`config.mk`:
```
export PLATFORM = asap7
export DESIGN_NAME = apb_timer_periph
export DESIGN_NICKNAME = d
export VERILOG_FILES = /design/src/rtl/timer_pkg.sv /design/src/rtl/timer_core.sv /design/src/rtl/apb_timer_periph.sv
export SDC_FILE = /design/constraint.sdc
export NUM_CORES = 1
export LEC_CHECK = 0
export BUFFER_PORTS_ARGS = -buffer_cell BUFx3_ASAP7_75t_R
export CAP_MARGIN = 15
export CORE_MARGIN = 1.5
export CORE_UTILIZATION = 55
export CORNER = TC
export CTS_BUF_LIST = BUFx4_ASAP7_75t_R
export CTS_CLUSTER_SIZE = 30
export DETAILED_ROUTE_END_ITERATION = 10
export PLACE_DENSITY_LB_ADDON = 0.12
export SLEW_MARGIN = 10
export SYNTH_ARGS = -nofsm -noshare
export SYNTH_HDL_FRONTEND = slang
export SYNTH_HIERARCHICAL = 1
export SYNTH_MINIMUM_KEEP_SIZE = 0
export SYNTH_SLANG_ARGS = --single-unit
```
`constraint.sdc`:
```
# times in ps, capacitances in fF
create_clock -name PCLK -period 480 [get_ports PCLK]
set_clock_uncertainty 10 [all_clocks]
set_input_delay 120 -clock PCLK [delete_from_list [all_inputs] [get_ports PCLK]]
set_output_delay 120 -clock PCLK [all_outputs]
set_load 1 [all_outputs]
```
`src/rtl/timer_pkg.sv`:
```
// Shared constants for the APB timer: register offsets, TCR bit positions,
// reset values.
package timer_pkg;

    // Byte offsets; only bits [4:2] are decoded on the bus.
    localparam logic [4:0] TCR_OFS  = 5'h00;
    localparam logic [4:0] PSC_OFS  = 5'h04;
    localparam logic [4:0] ARR_OFS  = 5'h08;
    localparam logic [4:0] TCNT_OFS = 5'h0C;
    localparam logic [4:0] SR_OFS   = 5'h10;

    // TCR bit positions.
    localparam int EN_BIT  = 0;
    localparam int IE_BIT  = 1;
    localparam int OS_BIT  = 2;
    localparam int CLR_BIT = 3;

    // SR bit positions.
    localparam int UIF_BIT = 0;

    // Auto-reload comes out of reset at full scale.
    localparam logic [31:0] ARR_RST = 32'hFFFF_FFFF;

    // Word index used by the address decoder.
    function automatic logic [2:0] reg_idx(input logic [4:0] ofs);
        return ofs[4:2];
    endfunction

endpackage

```
`src/rtl/timer_core.sv`:
```
// Prescaler plus 32-bit up-counter with auto-reload and update generation.
module timer_core
    import timer_pkg::*;
#(
    parameter int PSC_W = 16,
    parameter int CNT_W = 32
) (
    input  logic             clk,
    input  logic             rst_n,
    input  logic             en,
    input  logic             oneshot,
    input  logic [PSC_W-1:0] psc,
    input  logic [CNT_W-1:0] arr,
    input  logic             clr,
    input  logic             load,
    input  logic [CNT_W-1:0] load_val,
    output logic [CNT_W-1:0] tcnt,
    output logic             update_pulse,
    output logic             oneshot_done
);

    localparam logic [PSC_W-1:0] P_ONE = PSC_W'(1);
    localparam logic [CNT_W-1:0] C_ONE = CNT_W'(1);

    logic [PSC_W-1:0] pcnt_d, pcnt_q;
    logic [CNT_W-1:0] tcnt_d, tcnt_q;
    logic             tick;

    // Next-state: clear beats load, load beats the tick's compare/reload.
    // The >= compare keeps a PSC lowered mid-count from overrunning.
    always_comb begin
        tick         = en && (pcnt_q >= psc);
        pcnt_d       = pcnt_q;
        tcnt_d       = tcnt_q;
        update_pulse = 1'b0;
        if (clr) begin
            pcnt_d = '0;
            tcnt_d = '0;
        end else begin
            if (en) begin
                pcnt_d = tick ? '0 : pcnt_q + P_ONE;
            end
            if (load) begin
                tcnt_d = load_val;
            end else if (tick) begin
                if (tcnt_q == arr) begin
                    tcnt_d       = '0;
                    update_pulse = 1'b1;
                end else begin
                    // Above ARR this simply wraps at all-ones with no update.
                    tcnt_d = tcnt_q + C_ONE;
                end
            end
        end
        oneshot_done = update_pulse & oneshot;
    end

    // Counter state.
    always_ff @(posedge clk or negedge rst_n) begin
        if (!rst_n) begin
            pcnt_q <= '0;
            tcnt_q <= '0;
        end else begin
            pcnt_q <= pcnt_d;
            tcnt_q <= tcnt_d;
        end
    end

    assign tcnt = tcnt_q;

endmodule

```
`src/rtl/apb_timer_periph.sv`:
```
// APB slave timer: zero-wait register file, W1C status and irq gating
// around timer_core.
module apb_timer_periph
    import timer_pkg::*;
#(
    parameter int PSC_W = 16,
    parameter int CNT_W = 32
) (
    input  logic        PCLK,
    input  logic        PRESET,
    input  logic [31:0] PADDR,
    input  logic        PWRITE,
    input  logic        PENABLE,
    input  logic [31:0] PWDATA,
    input  logic        PSEL,
    output logic [31:0] PRDATA,
    output logic        PREADY,
    output logic        irq
);

    logic             en_d, en_q;
    logic             ie_d, ie_q;
    logic             os_d, os_q;
    logic             uif_d, uif_q;
    logic [PSC_W-1:0] psc_d, psc_q;
    logic [CNT_W-1:0] arr_d, arr_q;

    logic             access, wr;
    logic [2:0]       idx;
    logic             wr_tcr, wr_psc, wr_arr, wr_tcnt, wr_sr;
    logic             core_en, core_clr;
    logic [CNT_W-1:0] tcnt;
    logic             update_pulse, oneshot_done;
    logic             unused_addr;

    assign access      = PSEL & PENABLE;
    assign wr          = access & PWRITE;
    assign idx         = PADDR[4:2];
    assign unused_addr = ^{PADDR[31:5], PADDR[1:0]};

    assign wr_tcr  = wr && (idx == reg_idx(TCR_OFS));
    assign wr_psc  = wr && (idx == reg_idx(PSC_OFS));
    assign wr_arr  = wr && (idx == reg_idx(ARR_OFS));
    assign wr_tcnt = wr && (idx == reg_idx(TCNT_OFS));
    assign wr_sr   = wr && (idx == reg_idx(SR_OFS));

    // A TCR write that drops EN suppresses any tick on that same edge.
    assign core_en  = en_q & ~(wr_tcr & ~PWDATA[EN_BIT]);
    assign core_clr = wr_tcr & PWDATA[CLR_BIT];

    timer_core #(
        .PSC_W (PSC_W),
        .CNT_W (CNT_W)
    ) u_core (
        .clk          (PCLK),
        .rst_n        (PRESET),
        .en           (core_en),
        .oneshot      (os_q),
        .psc          (psc_q),
        .arr          (arr_q),
        .clr          (core_clr),
        .load         (wr_tcnt),
        .load_val     (PWDATA[CNT_W-1:0]),
        .tcnt         (tcnt),
        .update_pulse (update_pulse),
        .oneshot_done (oneshot_done)
    );

    // Register file next-state; bus writes beat one-shot EN clear, UIF set beats W1C.
    always_comb begin
        en_d  = en_q;
        ie_d  = ie_q;
        os_d  = os_q;
        psc_d = psc_q;
        arr_d = arr_q;
        uif_d = uif_q;
        if (wr_tcr) begin
            en_d = PWDATA[EN_BIT];
            ie_d = PWDATA[IE_BIT];
            os_d = PWDATA[OS_BIT];
        end else if (oneshot_done) begin
            en_d = 1'b0;
        end
        if (wr_psc) psc_d = PWDATA[PSC_W-1:0];
        if (wr_arr) arr_d = PWDATA[CNT_W-1:0];
        if (wr_sr && PWDATA[UIF_BIT]) uif_d = 1'b0;
        if (update_pulse)             uif_d = 1'b1;
    end

    // Register file state.
    always_ff @(posedge PCLK or negedge PRESET) begin
        if (!PRESET) begin
            en_q  <= 1'b0;
            ie_q  <= 1'b0;
            os_q  <= 1'b0;
            psc_q <= '0;
            arr_q <= CNT_W'(ARR_RST);
            uif_q <= 1'b0;
        end else begin
            en_q  <= en_d;
            ie_q  <= ie_d;
            os_q  <= os_d;
            psc_q <= psc_d;
            arr_q <= arr_d;
            uif_q <= uif_d;
        end
    end

    // Read mux; quiet outside the access phase, unmapped words read zero.
    always_comb begin
        PRDATA = '0;
        if (access) begin
            case (idx)
                reg_idx(TCR_OFS):  PRDATA = {28'b0, 1'b0, os_q, ie_q, en_q};
                reg_idx(PSC_OFS):  PRDATA = 32'(psc_q);
                reg_idx(ARR_OFS):  PRDATA = 32'(arr_q);
                reg_idx(TCNT_OFS): PRDATA = 32'(tcnt);
                reg_idx(SR_OFS):   PRDATA = {31'b0, uif_q};
                default:           PRDATA = '0;
            endcase
        end
    end

    assign PREADY = access;
    assign irq    = uif_q & ie_q;

endmodule

```
* Yosys cells after proc, flatten, opt, wreduce, memory -nomap -nowiden
Cells that the tools add are included.
Word-level totals: RAM bits 0, latch bits 0, register bits after elaboration 100, bits in read-only memories 0, memories 0, logic and storage cells 54, output and inout bits 34, input port bits 69
Operators by class: multipliers 0, order comparisons 1, mux-type cells 17, bitwise operators 9, reduce and logical (&&, ||, !) cells 12, shift-type cells 0, equality and inequality tests 5, divide/modulo/power cells 0, add/sub/neg operators 2
Operator list (count):
- two-way mux 32 bit | 5
- case mux 32 bit (5 select lines) | 1
- two-way mux 16 bit | 3
- adder 32 x 1 -> 32 bit (second input constant) | 1
- equality test 32 bit | 1
- adder 16 x 1 -> 16 bit (second input constant) | 1
- >= comparator 16 bit | 1
- two-way mux 1 bit | 8
- bitwise AND 1 bit | 7
- logical AND 1 bit | 7
- equality test 3 x 2 -> 1 bit (second input constant) | 2
- nonzero test 2 bit | 3
- equality test 3 x 1 -> 1 bit (second input constant) | 1
- equality test 3 bit (second input constant) | 1
- logical NOT 3 bit | 1
- nonzero test 3 bit | 1
- inverter 1 bit | 2

* Depth between registers and ports, before layout
Gate-level depths: netlist (run 1).
depth after elaboration 13, mapped depth 13, mapped depth without buffers 9

* Hierarchy
Netlist (run 1), hierarchy kept.
Modules (own cells, without submodules):
- timer_core | sequential area each 18.196 µm², cells an instance 459, area each 61.105 µm², instances 1
- apb_timer_periph | sequential area each 19.712 µm², cells an instance 402, area each 51.817 µm², instances 1

* Worst setup path before layout (run 1)
Ideal clock, no wire load.
path type input-to-reg, start in PWRITE, end reg u_core.tcnt_q[19] (netlist: u_core/tcnt[19]), buffers on the path 5, path slack -4.3 ps, data required time 449.5 ps, stages on the path 13, setup time 20.5 ps, data arrival time 453.8 ps, cell sequence AND3x2 BUFx6f BUFx6f AND3x4 AND2x2 BUFx2 NOR2x1 AND3x1 OA211x2 NOR3x1 BUFx2 BUFx2 AO22x1
On the way: elaborated cells on any way between the ends 11, those cells by class mux (2); bitwise (5); reduce/logical (4)
RTL lines:
- from (decl) | line apb_timer_periph.sv:12 | input logic PWRITE,
- bitwise AND 1 bit * | line apb_timer_periph.sv:37 | assign wr = access & PWRITE;
- logical AND 1 bit * | line apb_timer_periph.sv:41 | assign wr_tcr = wr && (idx == reg_idx(TCR_OFS));
- bitwise AND 1 bit * | line apb_timer_periph.sv:49 | assign core_clr = wr_tcr & PWDATA[CLR_BIT];
- via core_clr | line apb_timer_periph.sv:31 | logic core_en, core_clr;
- nonzero test 3 bit (no line) / two-way mux 32 bit (equally long branches)
- to (signal assigned) | line timer_core.sv:65 | tcnt_q <= tcnt_d;
- to (decl) | line timer_core.sv:26 | logic [CNT_W-1:0] tcnt_d, tcnt_q;
The timed path passes the listed nets; every way through them passes the cells marked *. A chain may end at the register's enable or synchronous reset.

* Worst setup path in the final report (run 1)
start in PADDR[2], end out PRDATA[14]
On the way: word-level cells in the longest chain between the ends 3, elaborated cells on any way between the ends 7, those cells by class eq/ne (4); mux (2); reduce/logical (1)
Ends and longest elaborated chain:
- from (decl) | line apb_timer_periph.sv:11 | input logic [31:0] PADDR,
- equality test 3 bit, or another cell as far along | line apb_timer_periph.sv:113 | case (idx)
- case mux 32 bit (5 select lines) * | line apb_timer_periph.sv:113
- two-way mux 32 bit * | line apb_timer_periph.sv:112 | if (access) begin
- to (decl) | line apb_timer_periph.sv:16 | output logic [31:0] PRDATA,
Mark *: on every way between the ends. The rest lies on a longest branch, timed or not.

==> results of run 1 <==
[power by group]
part / switching [mW] / leakage [nW] / total, mW / internal [mW]
registers: 0.0518 / 16.8 / 0.319 / 0.267
logic: 0.183 / 76.8 / 0.375 / 0.192
clock network: 0.0843 / 1.65 / 0.129 / 0.0448
[layout make-up]
class	instances	area (um2)	area share [%]
repair buffers	98	8.86	7.15
inverters	111	4.88	3.94
flip-flops and latches	100	37.9	30.6
clock inverters	5	0.335	0.271
clock buffers	11	1.12	0.906
well taps	104	3.03	2.45
tie cells	100	4.37	3.53
multi-input cells	566	63.4	51.2
[cells by family after synthesis]
family	Yosys count	share of synthesized area (%)
flops	100	33.6
fa+ha+maj	2	0.232
simple gates	299	26.0
compound gates	230	24.9
xor+xnor	35	4.97
other cells	2	0.0775
buf+inv	193	10.2
[worst reg2reg max path, stage by stage, from the launching register on]
cell and delay [ps]:
DFFASRHQNx1 81, OR5x1 59, OR5x1 74, OR4x2 85, OR3x1 46, AO32x1 28, AO22x1 25
[layout by cell type, fill, tap and decap left out, drive strengths merged]
cell / netlist / final
OA31: 5 / 5
NAND3: 1 / 1
XNOR2: 35 / 35
NOR3: 3 / 3
AO222: 1 / 1
AO211: 2 / 2
OR4: 23 / 23
INV: 111 / 116
AOI21: 2 / 2
AO31: 8 / 8
AOI22: 7 / 7
NOR2: 42 / 42
OA222: 1 / 1
OR2: 21 / 21
DFFASRHQN: 100 / 100
AO221: 12 / 12
AOI221: 1 / 1
AND2: 36 / 36
OAI22: 2 / 2
AND3: 20 / 20
BUF: 82 / 109
AO32: 30 / 30
OR3: 33 / 33
MAJ: 2 / 2
TIEHI: 2 / 100
OAI21: 16 / 16
AND4: 67 / 67
NAND2: 10 / 10
OR5: 43 / 43
AO21: 29 / 29
AO22: 19 / 19
OA21: 82 / 82
OA211: 4 / 4
AOI211: 5 / 5
OA22: 4 / 4
[synth_stat cells (all sizes together), types with 10 or more instances]
cell type and count:
XNOR2 35, OR5 43, AO22 19, AND4 67, OAI21 16, INV 111, OA21 82, NOR2 42
DFFASRHQN 100, AO221 12, OR3 33, AO32 30, OR4 23, BUF 82, AO21 29, NAND2 10
OR2 21, AND2 36, AND3 20
[metrics by stage]
stage	hold WS, ps	instances
6_report	56.1	1095
5_1_grt	56.8	1095
4_1_cts	56.1	1095
3_5_place_dp	57.2	1079
3_3_place_gp	58.0	1079
2_1_floorplan	50.7	959
[layer usage]
layer / global-route usage (%) / vias up / routed length (um)
M1: - / 3286 / -
M2: 27.6 / 5096 / 1070
M3: 21.2 / 715 / 1320
M4: 1.90 / 53 / 316
M5: 2.20 / 2 / 51
M6: 0 / 0 / 2
M7: 0 / - / 0
[registers in the layout (all words and copies together) (netlist names)]
name / cells
psc_q: 16
en_q: 1
arr_q: 32
ie_q: 1
u_core/tcnt: 32
uif_q: 1
u_core/pcnt_q: 16
os_q: 1
[final timing paths]
| kind | start | endpoint |
|---|---|---|
| setup / recovery | PADDR[2] | PRDATA[14] |
| hold / removal | uif_q | uif_q |
| setup reg to reg | u_core/tcnt[4] | u_core/tcnt[29] |
| hold reg to reg | uif_q | uif_q |
| max in group asynchronous | PRESET | arr_q[6] |
| min in group asynchronous | PRESET | u_core/tcnt[26] |
==> run_results.csv, run 1 <==
group,metric,value,unit
yosys,synth.distinct_cells,45,
cells_and_area,fin_nets,1055,
clock_network,cts_hold_buf,0,
critical_path,path_buf_inv,3,
yosys,syn_area,113,um2
placed_design,placedInstanceArea,122,um2
timing,slew_viol_final,0,
routing,avgRoutedWirePerCell,2.52,um
routing,vias,9152,
critical_path,cp_max_fo,65,
flow_run,drv_cap,0,
yosys,ys.warnings.count,33,
pwr,leakagePower,95.2,nW
pwr,power.density,6640,nW/um2
die,start_util,56.2,%
yosys,synthTopCellsByArea,"DFFASRHQNx1 (34%), OA21x2 (7.4%), AND4x1 (6.0%)",
die,fp-row-count,52,
timing,layout_setup_ws,15.2,ps
critical_path,r2r_slack,68,ps
pwr,ir_drop,1.90,mV
placed_design,port_buffers,73,
clock_network,cts_setup_buffers,0,
cells_and_area,area_delta_synth_final,9.72,%
die,die_h,17.3,um
global_routing,grt_pass1_wl,4.22,mm
critical_path,reg2reg_depth,6,
clock_network,clock_latency,68,ps
global_routing,grt_pass1_vias,7729,
timing,min_period_over_period,96.8,%
die,ios,103,
critical_path,cp_top_family,"buffers and inverters",
cells_and_area,fillers,1161,
yosys,synth-main-ff-cell,"DFFASRHQNx1",
cells_and_area,drive_above_1_share,33.8,%
yosys,syn-instance-count,861,
cells_and_area,antenna_cells,0,
cells_and_area,fin_util,61.7,%
clock_network,h-tree-depth,3,
cells_and_area,final_cell_area,124,um2
global_routing,track_usage,10.8,%
worst_hold_path,hold_class,"reg2reg",
routing,drtAntennaViolNets,0,
clock_network,cts_tree,"done",
routing,firstDrtPassIters,4,
critical_path,end_kind,"primary output",
die,die-width,17.3,um
global_routing,gr-total-overflow,0,
clock_network,cts_max_path_buffers,2,
timing,finalSetupTns,0,ps
critical_path,path_depth,6,
timing,min_period,465,ps
timing,setup_viol_count_final,0,
clock_network,cts.clk_slew.worst_paths,29,ps
critical_path,criticalPathCategory,"in2out",
routing,drc_errors,0,
routing,drt-vias-per-instance,8.36,
yosys,async_reset_ff_share,100,%
clock_network,cts.sinks,100,
clock_network,cts_buffers,9,
yosys,ys_seq_area_share,33.6,%
critical_path,crit_arrival,335,ps
yosys,synth_seq_cells,100,
yosys,synth_top_area_share,33.6,%
timing,max-slew-margin-rel,49.3,%
timing,hold_violations,0,
timing,rsz0062_at_grt,"false",
critical_path,cp-start-kind,"input pin",
critical_path,slowest_stage,"AND2x2",
timing,max_freq,2150,MHz
critical_path,cp.required,350,ps
die,die_area,300,um2
status,status,"complete, no violations",
yosys,avgSynthCellArea,0.131,um2
routing,wl,2.76,mm
critical_path,cp_cell_sequence,"BUFx3 > BUFx10 > AND2x2 > OA21x2 > OA21x2 > BUFx3",
pwr,finalPower,823,uW
clock_network,root_buffer,"BUFx4",
routing,drt_iter0_drc,247,
placed_design,post-place-ws,14.6,ps
placed_design,place.gp.congestion,0.579,
yosys,synth_top_cell_by_area,"DFFASRHQNx1",
global_routing,grt_max_degree,66,
clock_network,post_cts_resized,0,
critical_path,max_stage_delay,45,ps
timing,worst_pin_slew,162,ps
placed_design,dp_hpwl,1.93,mm
worst_hold_path,hold_depth,1,
die,coreArea,201,um2
Note: power is estimated with default switching activity, not from simulation.
==> run 2: changes to the inputs <==
- CORE_ASPECT_RATIO: default -> 2
- CORE_UTILIZATION: 55 -> 47
==> run 2 against run 1 <==
Sequential power about the same. Die area up 16%. Clock-buffer cell count down 2. Maximum frequency up 0.47%. Worst setup slack better by 2.2 ps. Non-clock buffer count up 3. Design area up 1.5%. Power up 1.0%. Clock power about the same. Sequential cell count unchanged. Global-route usage down 0.16 points. First-iteration DRC count unchanged. Largest cell class unchanged.
==> run_results.csv, run 2 (synthesis results as in run 1) <==
group,metric,value,unit
status,status,"complete, no violations",
critical_path,r2r_slack,66,ps
timing,hold_violations,0,
routing,firstDrtPassIters,4,
global_routing,grt_pass1_vias,8163,
cells_and_area,final_cell_area,126,um2
die,die_h,24.9,um
global_routing,gr-total-overflow,0,
cells_and_area,area_delta_synth_final,11.4,%
clock_network,cts_setup_buffers,0,
critical_path,worstReg2RegEnd,"u_core/tcnt[29]",
timing,layout_setup_ws,17.4,ps
global_routing,track_usage,10.7,%
placed_design,port_buffers,73,
critical_path,cp-start-kind,"input pin",
worst_hold_path,hold_class,"in2async",
routing,avgRoutedWirePerCell,2.69,um
routing,drt-vias-per-instance,7.88,
placed_design,dp.cells,1138,
cells_and_area,fin_nets,1058,
routing,wl,3.11,mm
timing,max-slew-margin-rel,54.1,%
routing,m2_length,996,um
pwr,power.density,6610,nW/um2
cells_and_area,fillers,1316,
clock_network,cts.sinks,100,
pwr,p_sw_share,40.0,%
critical_path,cp.required,350,ps
global_routing,grt_pass1_wl,4.64,mm
timing,slew_viol_final,0,
timing,min_period_over_period,96.4,%
cells_and_area,drive_above_1_share,34.0,%
clock_network,clock_latency,71,ps
routing,route.m4.wl,233,um
critical_path,reg2reg_depth,6,
clock_network,cts.clk_slew.worst_paths,31,ps
clock_network,cts_hold_buf,0,
timing,hold_ws,48.4,ps
pwr,pwr-share-comb,45.8,%
placed_design,placedInstanceArea,124,um2
pwr,p_clk_share,15.8,%
critical_path,crit_arrival,333,ps
pwr,internal_power,499,uW
die,start_util,47.9,%
cells_and_area,final_cell_mix,"INVx1 (109), DFFASRHQNx1 (100), TIEHIx1 (100)",
pwr,ir_drop,3.20,mV
timing,worst_pin_slew,147,ps
die,fp-row-count,80,
timing,max_freq,2160,MHz
routing,drc_errors,0,
critical_path,cp_max_fo,21,
critical_path,end_kind,"primary output",
routing,vias,9099,
placed_design,place.gp.congestion,0.562,
routing,wl_m3,1.80,mm
pwr,p_switching,333,uW
flow_run,drv_cap,0,
critical_path,criticalPathCategory,"in2out",
placed_design,dp_hpwl,2.25,mm
timing,finalSetupTns,0,ps
timing,rsz0062_at_grt,"false",
die,die-width,14.0,um
clock_network,h-tree-depth,3,
placed_design,post-place-ws,24.0,ps
die,ios,103,
clock_network,post_cts_resized,0,
clock_network,cts_buffers,9,
clock_network,root_buffer,"BUFx4",
pwr,seq_power_share,38.5,%
die,coreArea,236,um2
global_routing,grt_max_degree,57,
timing,min_period,463,ps
critical_path,r2r-start,"u_core/tcnt[2]",
cells_and_area,final_common_cell,"INVx1",
clock_network,cts_max_path_buffers,2,
cells_and_area,final_cells,1154,
clock_network,cts_tree,"done",
timing,setup_viol_count_final,0,
cells_and_area,antenna_cells,0,
routing,drt_iter0_drc,247,
routing,drtAntennaViolNets,0,
pwr,leakagePower,95.7,nW
die,die_area,348,um2
run 2: changes by cell type in the layout (fill, tap and decap cells not counted):
cell,delta
BUFx3,+3
BUFx4,-2
INVx4,+2
run 2: worst max-delay path, cell delays in order:
cell and delay (ps):
BUFx3 26, BUFx3 42, INVx2 53, AND3x1 37, OA21x2 22, BUFx3 17
run 2: worst max-delay path by stage:
| stage | from | to | slack [ps] |
|---|---|---|---|
| after CTS | PADDR[3] | PRDATA[12] | 24 |
| after detailed placement | PADDR[2] | u_core/tcnt[8] | 24 |
| after global placement | PADDR[2] | u_core/tcnt[10] | 23 |
| after global routing | PADDR[3] | PRDATA[14] | 13 |
| final | PADDR[3] | PRDATA[9] | 17 |
| after floorplan | PWRITE | u_core/tcnt[16] | 5 |
run 2: power groups by stage:
stage / registers (mW) / clock network [mW] / logic, mW
after global placement: 0.325 / 0 / 0.375
after global routing: 0.323 / 0.139 / 0.396
after detailed placement: 0.326 / 0 / 0.377
final: 0.320 / 0.131 / 0.380
after CTS: 0.319 / 0.132 / 0.379
after floorplan: 0.311 / 0 / 0.329
run 2: area by class of cell:
class | count | area (um2) | share of cell area [%]
Clock buffer | 9 | 0.919 | 0.730
Clock inverter | 7 | 0.510 | 0.406
Inverter | 111 | 4.88 | 3.88
Multi-Input combinational cell | 566 | 63.4 | 50.4
Sequential cell | 100 | 37.9 | 30.1
Tap cell | 160 | 4.67 | 3.71
Tie cell | 100 | 4.37 | 3.48
Timing Repair Buffer | 101 | 9.13 | 7.26
run 2: per-layer routing:
metal  GRT usage (%)  share of wire [%]  vias to the layer above
M1                 -                  -                     3292
M2              20.3                 32                     5169
M3              25.6                 58                      572
M4              2.27                7.5                       66
M5              2.81                2.4                        0
M6                 0                  0                        0
M7                 0                  0                        -
run 2: through the flow:
stage | power [mW] | utilization, %
6_report | 0.831 | 53.4
2_1_floorplan | 0.640 | -
4_1_cts | 0.830 | 53.4
5_1_grt | 0.858 | 53.4
3_5_place_dp | 0.703 | 52.8
3_3_place_gp | 0.700 | 52.8
==> run 3: changes to the inputs <==
- MAX_ROUTING_LAYER: default -> M5
- clock period: 480 -> 495 ps (I/O delays scaled with it)
==> run 3 against run 2 <==
Power shrank 3.3%. Highest routed layer unchanged. Worst setup slack better by 4.2 ps. Critical path type unchanged. Largest power group unchanged. Clock power is 4% lower. Combinational power is 3% lower. Register-to-register slack gained 8 ps. Critical path depth unchanged.
==> run_results.csv, run 3 (synthesis results as in run 1) <==
group,metric,value,unit
critical_path,cp-start-kind,"input pin",
clock_network,cts_setup_buffers,0,
clock_network,cts_tree,"done",
clock_network,cts_max_path_buffers,2,
placed_design,place.gp.congestion,0.615,
pwr,p_sw_share,39.9,%
clock_network,root_buffer,"BUFx4",
timing,hold_violations,0,
timing,layout_setup_ws,21.6,ps
global_routing,grt_pass1_vias,8153,
global_routing,grt_pass1_wl,4.59,mm
timing,min_period_over_period,95.6,%
pwr,seq_power_share,38.5,%
timing,finalSetupTns,0,ps
placed_design,dp.cells,1139,
die,coreArea,236,um2
clock_network,post_cts_resized,0,
cells_and_area,antenna_cells,0,
critical_path,cp_max_fo,30,
global_routing,gr-total-overflow,0,
cells_and_area,drive_above_1_share,34.1,%
placed_design,dp_hpwl,2.23,mm
global_routing,grt_max_degree,50,
pwr,p_switching,320,uW
pwr,internal_power,483,uW
global_routing,track_usage,13.8,%
critical_path,cp.required,361,ps
status,status,"complete, no violations",
clock_network,cts_hold_buf,0,
timing,max_freq,2110,MHz
cells_and_area,final_cells,1155,
cells_and_area,fin_util,53.4,%
die,die_area,348,um2
timing,worst_pin_slew,188,ps
pwr,p_clk_share,15.7,%
clock_network,cts_buffers,9,
placed_design,post-place-ws,22.5,ps
die,ios,103,
routing,avgRoutedWirePerCell,2.68,um
timing,max-slew-margin-rel,41.1,%
pwr,ir_drop,3.29,mV
cells_and_area,final_common_cell,"INVx1",
routing,drt-vias-per-instance,7.86,
flow_run,drv_cap,0,
die,start_util,47.9,%
routing,drtAntennaViolNets,0,
critical_path,cp_cell_sequence,"BUFx3 > INVx2 > BUFx3 > AND4x1 > OA21x2 > BUFx3",
timing,slew_viol_final,0,
critical_path,max_stage_delay,50,ps
cells_and_area,final_cell_mix,"INVx1 (109), DFFASRHQNx1 (100), TIEHIx1 (100), BUFx3 (100), OA21x2 (82)",
die,fp-row-count,80,
clock_network,clock_latency,72,ps
die,die-width,14.0,um
routing,wl,3.10,mm
routing,firstDrtPassIters,4,
pwr,power.density,6390,nW/um2
timing,rsz0062_at_grt,"false",
cells_and_area,fin_nets,1059,
critical_path,r2r_slack,74,ps
die,die_h,24.9,um
routing,drc_errors,0,
pwr,leakagePower,95.5,nW
clock_network,h-tree-depth,3,
timing,min_period,473,ps
clock_network,cts.clk_slew.worst_paths,30,ps
worst_hold_path,hold_class,"reg2reg",
routing,vias,9076,
critical_path,slowest_stage,"BUFx3",
placed_design,port_buffers,73,
critical_path,end_kind,"primary output",
routing,drt_iter0_drc,168,
critical_path,crit_arrival,340,ps
timing,setup_viol_count_final,0,
timing,hold_ws,54.5,ps
cells_and_area,area_delta_synth_final,11.4,%
critical_path,criticalPathCategory,"in2out",
clock_network,cts.sinks,100,
critical_path,cpMostUsedCell,"BUFx3",
pwr,pwr-share-comb,45.8,%
## run 3: power groups by stage
stage	clock, mW	sequential (mW)	combinational [mW]
after floorplan	0	0.302	0.319
final	0.126	0.310	0.368
after CTS	0.127	0.309	0.366
after global placement	0	0.315	0.363
after detailed placement	0	0.315	0.365
after global routing	0.134	0.313	0.382
## run 3: layer usage
layer	GRT usage, %	wire length, um	vias up
M1	-	-	3294
M2	20.4	1010	5168
M3	25.1	1790	516
M4	1.88	197	98
M5	3.38	109	0
M6	-	0	0
M7	-	0	-
## run 3: stage by stage
stage	power [mW]	cell area [um2]
global placement	0.678	124
finish	0.804	126
CTS	0.802	126
floorplan	0.621	117
detailed placement	0.680	124
global route	0.829	126
## run 3: final timing paths
| kind | startpoint | endpoint | cells after the start |
|---|---|---|---|
| setup / recovery | PADDR[4] | PRDATA[20] | 6 |
| hold / removal | uif_q | uif_q | 1 |
| setup reg to reg | u_core/tcnt[3] | u_core/tcnt[29] | 6 |
| hold reg to reg | uif_q | uif_q | 1 |
| max in group asynchronous | PRESET | arr_q[29] | 2 |
| min in group asynchronous | PRESET | u_core/tcnt[7] | 1 |
## run 3: critical path: cells and delay by family
kind / cells / cell delay (ps)
compound gates: 1 / 23
buf+inv: 4 / 132
simple gates: 1 / 43
## run 3: layout make-up
class | count | area, um2
Tap cell | 160 | 4.67
Timing Repair Buffer | 102 | 9.10
Inverter | 111 | 4.88
Clock buffer | 9 | 0.919
Fill cell | 1353 | 110
Sequential cell | 100 | 37.9
Multi-Input combinational cell | 566 | 63.4
Tie cell | 100 | 4.37
Clock inverter | 7 | 0.525
